**src/rtl/swap_exec.sv**
```systemverilog
// swap_exec: storage-side executor for the three-step memory-swap protocol
// Ports: clk, reset_n (async, active-low); w/sel step stream with addr_a/addr_b
// operands; load_en/load_addr/load_data host write; rd_addr -> rd_data (1-cycle);
// busy, done (1-cycle pulse), seq_err (sticky) with clr_err.
// Build option: define SWAP_SEQ_CHECK_EN for the step tracker and sequence checking.
module swap_exec #(
  parameter int WIDTH = 8,
  parameter int DEPTH = 4,
  localparam int AW = $clog2(DEPTH)
) (
  input  logic             clk,
  input  logic             reset_n,
  input  logic             w,
  input  logic [1:0]       sel,
  input  logic [AW-1:0]    addr_a,
  input  logic [AW-1:0]    addr_b,
  input  logic             load_en,
  input  logic [AW-1:0]    load_addr,
  input  logic [WIDTH-1:0] load_data,
  input  logic [AW-1:0]    rd_addr,
  output logic [WIDTH-1:0] rd_data,
  output logic             busy,
  output logic             done,
  output logic             seq_err,
  input  logic             clr_err
);
  logic [WIDTH-1:0] mem_q [DEPTH];
  logic [WIDTH-1:0] temp_q, rd_q, wd;
  logic [AW-1:0] a_q, b_q, wa;
  logic busy_q, done_q, save, copy, rest, we, ld_ok, busy_d;
`ifdef SWAP_SEQ_CHECK_EN
  typedef enum logic [1:0] {IDLE, SAVED, COPIED} st_t;
  st_t st_q, st_d;
  logic err_q, bad;
  always_ff @(posedge clk or negedge reset_n)
    if (!reset_n) st_q <= IDLE;
    else st_q <= st_d;
  // any step other than the expected one, or a stalled sequence, aborts to IDLE
  always_comb begin
    save = w && sel == 2'd1 && st_q == IDLE;
    copy = w && sel == 2'd2 && st_q == SAVED;
    rest = w && sel == 2'd3 && st_q == COPIED;
    bad = w ? !(save || copy || rest) : st_q != IDLE;
    st_d = save ? SAVED : copy ? COPIED : IDLE;
    busy_d = st_d != IDLE;
    ld_ok = load_en && !w && st_q == IDLE;
  end
  always_ff @(posedge clk or negedge reset_n)
    if (!reset_n) err_q <= 1'b0;
    else err_q <= bad || (err_q && !clr_err);
  assign seq_err = err_q;
`else
  logic unused_clr;
  always_comb begin
    save = w && sel == 2'd1;
    copy = w && sel == 2'd2;
    rest = w && sel == 2'd3;
    busy_d = w && sel != 2'd3;
    ld_ok = load_en && !w;
  end
  assign seq_err = 1'b0;
  assign unused_clr = clr_err;
`endif
  // single bank write port: copy/restore need w=1, host load needs w=0
  always_comb begin
    we = copy || rest || ld_ok;
    wa = copy ? a_q : rest ? b_q : load_addr;
    wd = copy ? mem_q[b_q] : rest ? temp_q : load_data;
  end
  always_ff @(posedge clk or negedge reset_n)
    if (!reset_n) begin
      for (int i = 0; i < DEPTH; i++) mem_q[i] <= '0;
      temp_q <= '0;
      a_q <= '0;
      b_q <= '0;
      rd_q <= '0;
      busy_q <= 1'b0;
      done_q <= 1'b0;
    end else begin
      if (we) mem_q[wa] <= wd;
      if (save) begin
        temp_q <= mem_q[addr_a];
        a_q <= addr_a;
        b_q <= addr_b;
      end
      rd_q <= mem_q[rd_addr];
      busy_q <= busy_d;
      done_q <= rest;
    end
  assign rd_data = rd_q;
  assign busy = busy_q;
  assign done = done_q;
endmodule

```
**config.mk**
```make
export PLATFORM = asap7
export DESIGN_NAME = swap_exec
export DESIGN_NICKNAME = d
export VERILOG_FILES = /design/src/rtl/swap_exec.sv
export SDC_FILE = /design/constraint.sdc
export NUM_CORES = 1
export LEC_CHECK = 0
export BUFFER_PORTS_ARGS = -buffer_cell BUFx2_ASAP7_75t_R
export CAP_MARGIN = 20
export CORE_UTILIZATION = 45
export CORNER = BC
export DETAILED_ROUTE_END_ITERATION = 10
export GPL_TIMING_DRIVEN = 0
export SLEW_MARGIN = 10
export SYNTH_ARGS = -nofsm -noshare
export SYNTH_HDL_FRONTEND = slang
export SYNTH_SLANG_ARGS = --single-unit
```
**constraint.sdc**
```tcl
# times in ps, capacitances in fF
create_clock -name clk -period 380 [get_ports clk]
set_input_delay 38 -clock clk [delete_from_list [all_inputs] [get_ports clk]]
set_output_delay 38 -clock clk [all_outputs]
set_load 2 [all_outputs]
```
**asap7_excerpts/config.mk**
```make
# Excerpt of asap7/config.mk
# A value set with ?= is a default, which the design's own settings replace.
export DONT_USE_CELLS          = *x1p*_ASAP7* *xp*_ASAP7*
export DONT_USE_CELLS          += SDF* ICG*
export MIN_ROUTING_LAYER       ?= M2
export MIN_CLK_ROUTING_LAYER   ?= M4
export MAX_ROUTING_LAYER       ?= M7
```
**asap7_excerpts/tech.lef**
```lef
# Excerpt of asap7/lef/asap7_tech_1x_201209.lef
LAYER M1
  TYPE ROUTING ;
  DIRECTION VERTICAL ;
  PITCH 0.036 ;
  WIDTH 0.018 ;
END M1
LAYER M2
  TYPE ROUTING ;
  DIRECTION HORIZONTAL ;
  WIDTH 0.018 ;
  PITCH 0.045 0.036 ;
END M2
LAYER M3
  TYPE ROUTING ;
  DIRECTION VERTICAL ;
  PITCH 0.036 ;
  WIDTH 0.018 ;
END M3
LAYER M4
  TYPE ROUTING ;
  DIRECTION HORIZONTAL ;
  PITCH 0.048 ;
  WIDTH 0.024 ;
END M4
LAYER M5
  TYPE ROUTING ;
  DIRECTION VERTICAL ;
  PITCH 0.048 ;
  WIDTH 0.024 ;
END M5
LAYER M6
  TYPE ROUTING ;
  DIRECTION HORIZONTAL ;
  PITCH 0.064 ;
  WIDTH 0.032 ;
END M6
LAYER M7
  TYPE ROUTING ;
  DIRECTION VERTICAL ;
  PITCH 0.064 ;
  WIDTH 0.032 ;
  TYPE ROUTING ;
  DIRECTION VERTICAL ;
END M7
# Excerpt of asap7/lef/asap7sc7p5t_28_R_1x_220121a.lef
SITE asap7sc7p5t
  CLASS CORE ;
  SIZE 0.054 BY 0.270 ;
END asap7sc7p5t
```
**asap7_excerpts/setRC.tcl**
```tcl
# Excerpt of asap7/setRC.tcl
# kohm/um and fF/um, for estimates until the routed wires are extracted.
set_layer_rc -layer M2 -resistance 4.62311E-02 -capacitance 1.84542E-01
set_layer_rc -layer M3 -resistance 3.63251E-02 -capacitance 1.53955E-01
set_layer_rc -layer M4 -resistance 2.03083E-02 -capacitance 1.89434E-01
set_layer_rc -layer M5 -resistance 1.93005E-02 -capacitance 1.71593E-01
set_layer_rc -layer M6 -resistance 1.18619E-02 -capacitance 1.76146E-01
set_layer_rc -layer M7 -resistance 1.25311E-02 -capacitance 1.47030E-01
set_wire_rc -signal -resistance 3.23151E-02 -capacitance 1.73323E-01
set_wire_rc -clock -resistance 5.13971E-02 -capacitance 1.44549E-01
```
**asap7_excerpts/cells.lib**
```liberty
/* Parts of the Liberty data used for synthesis and timing (excerpt, values as in the source). It
   holds, for a selection of cell families, the type with the most total area after synthesis (run
   1). It also covers part of the worst setup path after layout (run 1). Some of that path's arcs
   have their delay table, with only the index points near the path's slews and loads. Where several
   tables fit an arc's edges, the slowest sets its delay; tables that set no delay on this path are
   left out. Further tables are examples, with their first few index points only. All files have the
   units and conditions of the first. Other cells, attributes and tables are omitted. */
/* asap7/lib/NLDM/asap7sc7p5t_AO_RVT_FF_nldm_211120.lib.gz */
library (asap7sc7p5t_AO_RVT_FF_nldm_211120) {
  delay_model : table_lookup;
  capacitive_load_unit (1,ff);
  leakage_power_unit : "1pW";
  time_unit : "1ps";
  voltage_unit : "1V";
  nom_temperature : 0;
  nom_voltage : 0.77;
  operating_conditions (PVT_0P77V_0C) {
    process : 1;
    temperature : 0;
    voltage : 0.77;
  }
  lu_table_template (delay_template_7x7_x1) {
    variable_1 : input_net_transition;
    variable_2 : total_output_net_capacitance;
  }
  cell (AO21x1_ASAP7_75t_R) {
    area : 0.08748;
    pin (Y) {
      direction : output;
      function : "(A1 * A2) + (B)";
      timing () {
        related_pin : "B";
        timing_sense : positive_unate;
        timing_type : combinational;
        when : "(!A1 * A2)";
        cell_fall (delay_template_7x7_x1) {
          index_1 ("5, 10, 20");
          index_2 ("0.72, 1.44");
          values ( \
            "14.9859, 17.1689", \
            "16.1007, 18.2854", \
            "18.1893, 20.3957" \
          );
        }
      }
    }
    pin (A1) {
      direction : input;
      capacitance : 0.620008;
    }
    pin (A2) {
      direction : input;
      capacitance : 0.634173;
    }
    pin (B) {
      direction : input;
      capacitance : 0.634463;
    }
  }
  cell (AOI21x1_ASAP7_75t_R) {
    area : 0.11664;
    pin (Y) {
      direction : output;
      function : "(!A1 * !B) + (!A2 * !B)";
      timing () {
        related_pin : "A2";
        timing_sense : negative_unate;
        timing_type : combinational;
        cell_rise (delay_template_7x7_x1) {
          index_1 ("5, 10");
          index_2 ("5.76, 11.52");
          values ( \
            "20.4504, 35.0378", \
            "21.6687, 36.3202" \
          );
        }
      }
    }
    pin (A1) {
      direction : input;
      capacitance : 1.23979;
    }
    pin (A2) {
      direction : input;
      capacitance : 1.08977;
    }
    pin (B) {
      direction : input;
      capacitance : 1.24162;
    }
  }
}
/* asap7/lib/NLDM/asap7sc7p5t_OA_RVT_FF_nldm_211120.lib.gz */
library (asap7sc7p5t_OA_RVT_FF_nldm_211120) {
  lu_table_template (delay_template_7x7_x1) {
    variable_1 : input_net_transition;
    variable_2 : total_output_net_capacitance;
  }
  cell (OA21x2_ASAP7_75t_R) {
    area : 0.10206;
    leakage_power () {
      value : 118.393;
    }
    pin (Y) {
      direction : output;
      function : "(A1 * B) + (A2 * B)";
      timing () {
        related_pin : "A2";
        timing_sense : positive_unate;
        timing_type : combinational;
        cell_fall (delay_template_7x7_x1) {
          index_1 ("40, 80");
          index_2 ("1.44, 2.88");
          values ( \
            "25.9783, 28.526", \
            "32.7493, 35.4234" \
          );
        }
      }
    }
    pin (A1) {
      direction : input;
      capacitance : 0.618357;
    }
    pin (A2) {
      direction : input;
      capacitance : 0.64849;
    }
    pin (B) {
      direction : input;
      capacitance : 0.636321;
    }
  }
}
/* asap7/lib/NLDM/asap7sc7p5t_SIMPLE_RVT_FF_nldm_211120.lib.gz */
library (asap7sc7p5t_SIMPLE_RVT_FF_nldm_250407) {
  lu_table_template (delay_template_7x7) {
    variable_1 : input_net_transition;
    variable_2 : total_output_net_capacitance;
  }
  cell (AND2x2_ASAP7_75t_R) {
    area : 0.08748;
    pin (Y) {
      direction : output;
      function : "(A * B)";
      timing () {
        related_pin : "B";
        timing_sense : positive_unate;
        timing_type : combinational;
        cell_fall (delay_template_7x7) {
          index_1 ("10, 20, 40");
          index_2 ("1.44, 2.88, 5.76");
          values ( \
            "15.5715, 17.8149, 21.6388", \
            "18.7696, 20.9977, 24.8384", \
            "23.5796, 25.9486, 29.8863" \
          );
        }
      }
    }
    pin (A) {
      direction : input;
      capacitance : 0.565527;
    }
    pin (B) {
      direction : input;
      capacitance : 0.577011;
    }
  }
  cell (NAND2x1_ASAP7_75t_R) {
    area : 0.08748;
    cell_leakage_power : 73.0228;
    leakage_power () {
      value : 73.0228;
    }
    pin (Y) {
      direction : output;
      function : "(!A) + (!B)";
    }
    pin (A) {
      direction : input;
      capacitance : 1.07898;
    }
    pin (B) {
      direction : input;
      capacitance : 1.08055;
    }
  }
  cell (NOR2x1_ASAP7_75t_R) {
    area : 0.08748;
    pin (Y) {
      direction : output;
      function : "(!A * !B)";
      timing () {
        related_pin : "B";
        timing_sense : negative_unate;
        timing_type : combinational;
        cell_fall (delay_template_7x7) {
          index_1 ("20, 40, 80");
          index_2 ("5.76, 11.52");
          values ( \
            "22.5113, 35.9617", \
            "28.5541, 42.3803", \
            "37.1815, 54.4579" \
          );
        }
      }
    }
    pin (A) {
      direction : input;
      capacitance : 1.08944;
    }
    pin (B) {
      direction : input;
      capacitance : 1.10419;
    }
  }
}
/* asap7/lib/NLDM/asap7sc7p5t_SEQ_RVT_FF_nldm_220123.lib */
library (asap7sc7p5t_SEQ_RVT_FF_nldm_220123) {
  lu_table_template (delay_template_7x7) {
    variable_1 : input_net_transition;
    variable_2 : total_output_net_capacitance;
  }
  power_lut_template (passive_power_template_7x1) {
    variable_1 : input_transition_time;
  }
  cell (DFFASRHQNx1_ASAP7_75t_R) {
    area : 0.37908;
    leakage_power () {
      value : 190.671;
    }
    pin (QN) {
      direction : output;
      function : "IQN";
      timing () {
        related_pin : "CLK";
        timing_sense : non_unate;
        timing_type : rising_edge;
        cell_fall (delay_template_7x7) {
          index_1 ("20, 40");
          index_2 ("2.88, 5.76, 11.52");
          values ( \
            "51.0991, 60.73, 76.2625", \
            "55.2367, 64.8754, 80.4174" \
          );
        }
      }
    }
    pin (CLK) {
      direction : input;
      capacitance : 0.503152;
      internal_power () {
        when : "(!D * !RESETN * !SETN * !QN)";
        rise_power (passive_power_template_7x1) {
          index_1 ("5, 10");
          values ( \
            "0.3345, 0.32966" \
          );
        }
      }
    }
    pin (D) {
      direction : input;
      capacitance : 0.623429;
    }
    pin (RESETN) {
      direction : input;
      capacitance : 0.802909;
    }
    pin (SETN) {
      direction : input;
      capacitance : 1.16446;
    }
    ff (IQN,IQNN) {
      clear : "!SETN";
      clocked_on : "CLK";
      next_state : "!D";
      preset : "!RESETN";
    }
  }
}
```
# Use of the excerpt's cells after synthesis (run 1)
# cell_type count area_um2
set synth_cell_usage {}
lappend synth_cell_usage {DFFASRHQNx1 54 20.470}
lappend synth_cell_usage {OA21x2 39 3.980}
lappend synth_cell_usage {NAND2x1 44 3.849}
lappend synth_cell_usage {AO21x1 38 3.324}
lappend synth_cell_usage {AND2x2 20 1.750}
lappend synth_cell_usage {AOI21x1 10 1.166}
lappend synth_cell_usage {NOR2x1 9 0.787}
lappend synth_cell_usage {{types not in the excerpt (20)} 158 15.076}
lappend synth_cell_usage {total 372 50.403}

# Worst setup path after layout (run 1), arc by arc
# Extracted parasitics: loads include the wires, and delays are computed at the effective capacitance, not at the whole load.
dict set report layout_launch {
  path_type {reg2reg}
  launch_clk_at_ps 43.4
}
# cell_type pins edge_in_out wire_delay_in_ps input_transition_ps load_fF arc_delay_ps out_arrival_ps
set layout_arcs {}
lappend layout_arcs {DFFASRHQNx1 CLK->QN rise->fall 0.0 34.1 3.88 57.0 100.4}
lappend layout_arcs {AND2x2 B->Y fall->fall 0.5 33.3 1.68 22.3 123.2}
lappend layout_arcs {AO21x1 B->Y fall->fall 0.1 8.6 1.14 17.0 140.3}
lappend layout_arcs {AOI21x1 A2->Y fall->rise 0.1 9.8 8.64 27.5 167.9}
lappend layout_arcs {NOR2x1 B->Y rise->fall 3.1 58.2 8.76 39.9 210.8}
lappend layout_arcs {OA21x2 A2->Y fall->fall 1.2 57.1 0.70 27.5 239.6}
dict set report layout_capture {
  arrival_ps 239.6
  required_time_ps 419.5
  path_slack_ps 179.8
}

==> results_dict.tcl, run 1 <==
set metrics [dict create \
    status "finished clean" \
    crit_arrival_ps 240 \
    relSlewSlack_pct 37.1 \
    power_density_nw_per_um2 12500 \
    ctsResizeCount 0 \
    clockPowerShare_pct 12.9 \
    row_count 38 \
    critPathSlowestCell "DFFASRHQNx1" \
    crit_buf_inv 0 \
    ctsHoldBuffers 0 \
    min_period_ps 200 \
    first_pass_iters 4 \
    synth_ff_type "DFFASRHQNx1" \
    port_buffers 27 \
    ir_drop_v 0.00364 \
    worstPathMaxFanout 9 \
    rr_startpoint "b_q[0]" \
    vias 3730 \
    max_cap_violations 0 \
    grt_max_degree 55 \
    cts_setup_buffers 0 \
    cts_tree "built" \
    worstSkewPairLatency_ps 43 \
    r2r_setup_slack_ps 180 \
    synthTopCellsByCount "54 x DFFASRHQNx1, 47 x INVx1, 44 x NAND2x1" \
    start_kind "register" \
    grt_pass1_vias 3256 \
    cts_buffers 5 \
    required_ps 419 \
    yosysMostFrequentCell "DFFASRHQNx1" \
    syn-cell-area_sq_um 50.4 \
    nFillCells 579 \
    cp_cell_sequence "AND2x2, AO21x1, AOI21x1, NOR2x1, OA21x2" \
    core-area_sq_um 108 \
    ys_seq_area_share_pct 40.6 \
    endpoint "mem_q[10]" \
    design_area_sq_um 57.4 \
    internal-power_mw 0.460 \
    synthArstFlopShare_pct 100 \
    crit_start "b_q[0]" \
    finalClockSkew_ps 5.26 \
    htree_num_levels 2 \
    hold_class "in -> reg" \
    gp_congestion 0.543 \
    yosys.area.top_type "DFFASRHQNx1" \
    synth_warnings 1 \
    clk_pin_slew_ps 34 \
    nets 482 \
    rsz0062_at_grt "no" \
    r2r_end "mem_q[10]" \
    hold_viol 0 \
    ioPinCount 34 \
    dp_hpwl_um 872 \
    p_comb_share_pct 38.9 \
    grt_overflow 0 \
    syn_to_final_growth_pct 14.0 \
    synth.area.top_cells "DFFASRHQNx1 41%, OA21x2 7.9%, NAND2x1 7.6%" \
    fp.dieW_um 12.6 \
    max_freq_mhz 5000 \
    synthCells 372 \
    switching_power_mw 0.258 \
    synth.distinct_cells 27 \
    viasPerCell 6.99 \
    syn_avg_cell_area_sq_um 0.135 \
    antenna_left 0 \
    cp_top_family "compound AO/OA/AOI/OAI gates" \
    cts_root_buf "BUFx2" \
    clock_path_buffers 2 \
    p_seq_share_pct 48.2 \
    setup_viol 0 \
    drtIter0Drc 79 \
    path_depth 5 \
    dieHeight_um 12.6 \
    tightest_slew_ps 201 \
    grt_usage_pct 8.57 \
    drt_wl_total_um 1110 \
    critPathKind "reg -> reg" \
    cp-end-kind "register" \
    dieArea_sq_um 158 \
    synth-seq-cells 54 \
    cpPeakStageDelay_ps 57 \
    place_area_sq_um 56.9 \
    reg2reg_depth 5 \
    finalSetupTns_ps 0 \
    yosysTopAreaCellShare_pct 40.6 \
    finalCritPeriodShare_pct 52.7 \
    cts_sinks 54 \
    start_util_pct 46.7 \
    grt_pass1_wl_um 1760 \
    drc 0 \
    p_sw_share_pct 35.9 \
    n_antenna_cell 0 \
    drive_above_1_share_pct 32.8 \
    routedWlPerCell_um 2.09 \
    report.final.slew_viol_count 0 \
    p_leak_nw 28.4 \
]
## sequential cells by signal (all words and copies together), names as in the netlist
| signal | flops |
|---|---|
| mem_q | 32 |
| done | 1 |
| busy | 1 |
| rd_data | 8 |
| temp_q | 8 |
| b_q | 2 |
| a_q | 2 |
## worst min path at each step
stage	start	endpoint	slack, ps	depth (start not counted)
2_1_floorplan	reset_n	a_q[0]	21	0
3_3_place_gp	temp_q[3]	temp_q[3]	49	2
3_5_place_dp	temp_q[3]	temp_q[3]	49	2
4_1_cts	sel[1]	done	3	2
5_1_grt	sel[1]	done	2	2
6_report	sel[1]	done	4	2
## per-layer routing
layer,track usage (%),vias to the layer above,routed length (um)
M1,-,1394,-
M2,21.9,2099,492
M3,16.0,209,511
M4,2.17,28,82
M5,1.98,0,27
M6,0,0,0
M7,0,-,0
## power by group through the flow
stage	registers (mW)	clock network [mW]	logic (mW)
floorplan	0.337	0	0.240
global placement	0.351	0	0.275
detailed placement	0.351	0	0.277
CTS	0.345	0.0943	0.278
global route	0.350	0.0990	0.292
finish	0.346	0.0924	0.279
## cell usage in the layout, fill, tap and decap left out, drive strengths merged
| master | Yosys | routed |
|---|---|---|
| AO21 | 38 | 38 |
| AO22 | 1 | 1 |
| OA21 | 39 | 39 |
| OA211 | 24 | 24 |
| BUF | 24 | 57 |
| DFFASRHQN | 54 | 54 |
| AOI21 | 10 | 10 |
| TIELO | 1 | 1 |
| OAI22 | 3 | 3 |
| INV | 50 | 50 |
| OR3 | 12 | 12 |
| NOR2 | 9 | 9 |
| AOI211 | 11 | 11 |
| AND3 | 9 | 9 |
| TIEHI | 1 | 54 |
| AND2 | 22 | 22 |
| AO221 | 6 | 6 |
| NAND2 | 46 | 46 |
| AO211 | 2 | 2 |
| OR5 | 10 | 10 |
## kinds of logic (layout without fill, tap and decap cells)
kind of cell / count (synthesis) / after routing / synth area share (%)
buffers and inverters: 74 / 107 / 9.43
AOI/OAI and AO/OA: 134 / 134 / 30.0
DFF: 54 / 54 / 40.6
and+or+nand+nor: 108 / 108 / 19.8
other: 2 / 55 / 0.174
## per-stage QoR
step	util (%)	power, mW	hold WS, ps	setup WS [ps]	std cells
final	53.2	0.717	3.99	180	534
after global routing	53.2	0.741	1.52	173	534
after CTS	53.2	0.717	3.47	183	534
after detailed placement	52.7	0.628	49.2	184	528
after global placement	52.7	0.627	49.1	182	528
after floorplan	-	0.578	21.1	203	425
## worst register-to-register path: stages (launching register included)
cell and delay [ps]:
DFFASRHQNx1 57, AND2x2 23, AO21x1 17, AOI21x1 28, NOR2x1 43, OA21x2 29
## final cells by class
type                    instances  area, sq um  share of cell area (%)
flip-flops and latches         54         20.5                    35.6
tie cells                      55         2.41                    4.19
repair buffers                 27         1.97                    3.43
multi-input cells             242         25.1                    43.7
well taps                      76         2.22                    3.86
clock buffers                   6        0.539                   0.939
plain buffers                  24         2.52                    4.39
inverters                      50         2.23                    3.88
Power figures use the tool's default switching activity.
==> inputs of run 2 (changes only) <==
clock period = 202 ps   (was 380 ps; I/O delays follow)
==> run 2 against run 1 <==
Design area grew 2.4%; fmax grew 1.0%; combinational power grew 92%; critical path depth grew 3; largest power group unchanged.
==> results_dict.tcl, run 2 (synthesized netlist as in run 1, its figures left out) <==
set metrics [dict create \
    status "finished clean" \
    vias 3803 \
    cts_sinks 54 \
    worstSkewPairLatency_ps 44 \
    n_antenna_cell 0 \
    first_pass_iters 4 \
    power.total_mw 1.36 \
    drc 0 \
    cpPeakStageDelay_ps 56 \
    largest_reg_flops 32 \
    cp_cell_sequence "AND2x2, BUFx3, AOI211x1, AO221x1, BUFx6f, BUFx12f, NAND2x1, OA21x2" \
    min_period_ps 198 \
    critPathSlowestCell "DFFASRHQNx1" \
    switching_power_mw 0.488 \
    critPathKind "reg -> reg" \
    routedWlPerCell_um 2.03 \
    clk_pin_slew_ps 34 \
    fp.dieW_um 12.6 \
    max_freq_mhz 5050 \
    final_cell_mix "55 x BUFx2, 54 x DFFASRHQNx1, 54 x TIEHIx1" \
    grt_max_degree 55 \
    ir_drop_v 0.00688 \
    clockPowerShare_pct 12.8 \
    start_kind "register" \
    grt_pass1_wl_um 1770 \
    report.final.slew_viol_count 0 \
    finalClockSkew_ps 5.30 \
    dp_hpwl_um 872 \
    required_ps 233 \
    internal-power_mw 0.874 \
    finalSetupTns_ps 0 \
    grt_pass1_vias 3304 \
    antenna_left 0 \
    dieArea_sq_um 158 \
    nFillCells 589 \
    post-route-worst-setup-slack_ps 3.89 \
    grt_overflow 0 \
    nets 498 \
    row_count 38 \
    power_density_nw_per_um2 23100 \
    cts_root_buf "BUFx2" \
    setup_viol 0 \
    top_register "mem_q" \
    rsz0062_at_grt "no" \
    dieHeight_um 12.6 \
    dp_slack_ps 12.2 \
    clock_path_buffers 2 \
    relSlewSlack_pct 40.1 \
    cts_tree "built" \
    p_leak_nw 29.8 \
    viasPerCell 6.91 \
    start_util_pct 46.7 \
    gp_congestion 0.543 \
    drive_above_1_share_pct 35.0 \
    p_sw_share_pct 35.8 \
    p_comb_share_pct 39.4 \
    drtIter0Drc 82 \
    drt_wl_total_um 1120 \
    final_common_cell "BUFx2" \
    regArea_sq_um 20.5 \
    cp-end-kind "register" \
    grt_usage_pct 8.60 \
    port_buffers 27 \
    crit_arrival_ps 229 \
    hold_viol 0 \
    finalCritPeriodShare_pct 98.1 \
    htree_num_levels 2 \
    cts_buffers 5 \
    core-area_sq_um 108 \
    ioPinCount 34 \
    max_cap_violations 0 \
    hold_class "in -> async" \
    worstPathMaxFanout 10 \
    multi_input_area_sq_um 25.1 \
    p_seq_share_pct 47.8 \
    syn_to_final_growth_pct 16.7 \
    tightest_slew_ps 192 \
]
==> run 2: per-stage QoR <==
step / area [sq um] / util (%) / instances / hold slack [ps]
after floorplan: 52.7 / - / 425 / 3.30
after global placement: 56.9 / 52.7 / 528 / 35.1
after detailed placement: 56.9 / 52.7 / 528 / 35.5
after CTS: 58.0 / 53.7 / 542 / 7.95
after global routing: 58.8 / 54.5 / 550 / 6.18
final: 58.8 / 54.5 / 550 / 1.17
==> run 2: area by class of cell <==
cell class,count,share of cell area [%]
tap,76,3.77
tie,55,4.09
multi-input combinational,242,42.6
timing repair buffer,43,5.72
sequential,54,34.8
buffer,24,4.29
clock buffer,6,0.917
inverter,50,3.79
==> run 2: final timing paths <==
path	depth (start not counted)	to	slack (ps)	from
setup / recovery	8	mem_q[21]	4	b_q[1]
hold / removal	1	mem_q[0]	1	reset_n
setup reg to reg	8	mem_q[21]	4	b_q[1]
hold reg to reg	2	temp_q[3]	51	temp_q[3]
max in group asynchronous	1	rd_data[7]	156	reset_n
min in group clk	3	busy	7	sel[0]
==> run 2: routing by layer <==
| layer | wire length (um) | track usage, % | part of all wire, % |
|---|---|---|---|
| M7 | 0 | 0 | 0 |
| M6 | 0 | 0 | 0 |
| M5 | 29 | 2.04 | 2.6 |
| M4 | 88 | 2.17 | 7.9 |
| M3 | 514 | 16.2 | 46 |
| M2 | 487 | 21.8 | 44 |
==> run 2: timing repair <==
item / 4_1_cts / 5_1_grt
endpoints found under the setup margin: 0 / 14
resized for setup: 0 / 0
hold endpoints to repair: 11 / 0
setup buffers: 0 / 8
hold buffers: 8 / 0
==> run 2: power by group through the flow <==
stage,Combinational (mW),Clock (mW),Sequential (mW)
2_1_floorplan,0.452,0,0.635
3_3_place_gp,0.518,0,0.661
3_5_place_dp,0.521,0,0.660
4_1_cts,0.527,0.177,0.649
5_1_grt,0.562,0.186,0.658
6_report,0.536,0.175,0.651
==> run 2: critical path, delay by kind of cell (launching register included) <==
| family | cells | cell delay [ps] |
|---|---|---|
| flops | 1 | 56 |
| compound gates | 3 | 50 |
| buf+inv | 3 | 46 |
| simple gates | 2 | 28 |
==> inputs of run 3 (changes only) <==
CORE_UTILIZATION = 55   (was 45)
PLACE_DENSITY = 0.76   (was unset)
==> run 3 against run 2 <==
The flow now finishes with violations (negative hold slack); global-route usage rose by 1.1 points; combinational power barely moved; design area fell by 0.55%; clock power rose by 2%; worst hold slack got worse by 4.5 ps; register-to-register slack got worse by 3 ps; sequential share of layout area up 0.19 points; count of clock-buffer cells in the layout did not move; cell count down 0.91%; critical path depth is 3 lower; routed wire length fell by 4.5%; non-clock buffer count decreased by 1; critical endpoint is now mem_q[12]; largest power group unchanged.
==> results_dict.tcl, run 3 (synthesized netlist as in run 1, its figures left out) <==
set metrics [dict create \
    finalClockSkew_ps 5.29 \
    grt_overflow 0 \
    max_freq_mhz 4980 \
    start_util_pct 56.1 \
    required_ps 231 \
    relSlewSlack_pct 41.7 \
    wl_m2_um 403 \
    dp_hpwl_um 828 \
    fp.dieW_um 11.6 \
    viasPerCell 7.03 \
    grt_usage_pct 9.75 \
    routed.top_layer "M5" \
    nets 497 \
    cp_top_family "simple AND/OR/NAND/NOR gates" \
    p_leak_nw 29.6 \
    ioPinCount 34 \
    r2r_setup_slack_ps 1 \
    final_cell_mix "56 x BUFx2, 54 x DFFASRHQNx1, 54 x TIEHIx1" \
    route.m3.wl_um 523 \
    clock_path_buffers 2 \
    finalSetupTns_ps 0 \
    status "finished with violations" \
    cts_sinks 54 \
    ctsResizeCount 0 \
    violations "negative hold slack" \
    setup_viol 0 \
    cpMostUsedCell "AOI21x1" \
    htree_num_levels 2 \
    report.final.slew_viol_count 0 \
    crit_arrival_ps 229 \
    worstSkewPairLatency_ps 44 \
    dieArea_sq_um 134 \
    top_register "mem_q" \
    crit_buf_inv 0 \
    grt_pass1_vias 3449 \
    critPathKind "reg -> reg" \
    cp-end-kind "register" \
    m4_length_um 110 \
    max_cap_violations 0 \
    hold_viol 3 \
    grt_pass1_wl_um 1690 \
    start_kind "register" \
    largest_reg_flops 32 \
    core-area_sq_um 89.8 \
    final_common_cell "BUFx2" \
    n_antenna_cell 0 \
    vias 3834 \
    antenna_left 0 \
    rsz0062_at_grt "no" \
    holdWs_ps -3.29 \
    grt_max_degree 55 \
    drive_above_1_share_pct 35.2 \
    routedWlPerCell_um 1.96 \
    cts_root_buf "BUFx2" \
    cts_tree "built" \
    cpPeakStageDelay_ps 58 \
    power.total_mw 1.36 \
    worstPathMaxFanout 8 \
    clk_pin_slew_ps 38 \
    finalCritPeriodShare_pct 99.3 \
    critPathSlowestCell "DFFASRHQNx1" \
    tightest_slew_ps 187 \
    gp_congestion 0.606 \
    port_buffers 27 \
    ir_drop_v 0.00570 \
    syn_to_final_growth_pct 16.1 \
    dieHeight_um 11.6 \
    first_pass_iters 4 \
    drc 0 \
    row_count 35 \
    hold_class "in -> async" \
    cp_cell_sequence "AND2x2, AO21x1, AOI21x1, NOR2x1, AOI21x1" \
    drt_wl_total_um 1070 \
    drtIter0Drc 89 \
    min_period_ps 201 \
    power_density_nw_per_um2 23300 \
    cts_buffers 5 \
]
## run 3: cell type report
class | instances | area [sq um]
inverters | 50 | 2.23
plain buffers | 24 | 2.52
clock inverters | 2 | 0.160
fillers | 482 | 31.3
flip-flops and latches | 54 | 20.5
tie cells | 55 | 2.41
multi-input cells | 242 | 25.1
repair buffers | 42 | 3.16
clock buffers | 6 | 0.437
well taps | 70 | 2.04
## run 3: worst paths after layout
kind                       cells after the start      start    endpoint
setup reg to reg                               5     b_q[0]   mem_q[12]
setup / recovery                               5     b_q[0]   mem_q[12]
hold reg to reg                                2  temp_q[3]   temp_q[3]
min in group clk                               3     sel[0]        busy
hold / removal                                 1    reset_n  rd_data[5]
max in group asynchronous                      1    reset_n    mem_q[2]
## run 3: through the flow
| step | cells | worst slack (ps) | instance area (sq um) | util (%) |
|---|---|---|---|---|
| finish | 545 | 1.37 | 58.5 | 65.2 |
| CTS | 538 | 2.88 | 57.9 | 64.5 |
| detailed placement | 522 | 9.28 | 56.7 | 63.2 |
| floorplan | 425 | 26.2 | 52.7 | - |
| global placement | 522 | 10.0 | 56.7 | 63.2 |
| global route | 545 | 0.466 | 58.5 | 65.2 |
## run 3: routing by layer
layer,vias to the layer above,GRT usage [%]
M4,32,2.02
M1,1426,-
M2,2134,23.4
M5,0,2.25
M6,0,0
M7,-,0
M3,242,19.9
## run 3: timing repair
action | CTS | global route
setup endpoints to repair | 0 | 13
hold buffers | 8 | 0
setup buffers | 0 | 7
hold endpoints to repair | 11 | 0
## run 3: power breakdown
part	leakage, nW	internal [mW]	switching [mW]
logic	22.6	0.286	0.247
clock network	0.375	0.0470	0.132
registers	6.55	0.529	0.121
total	29.6	0.862	0.500
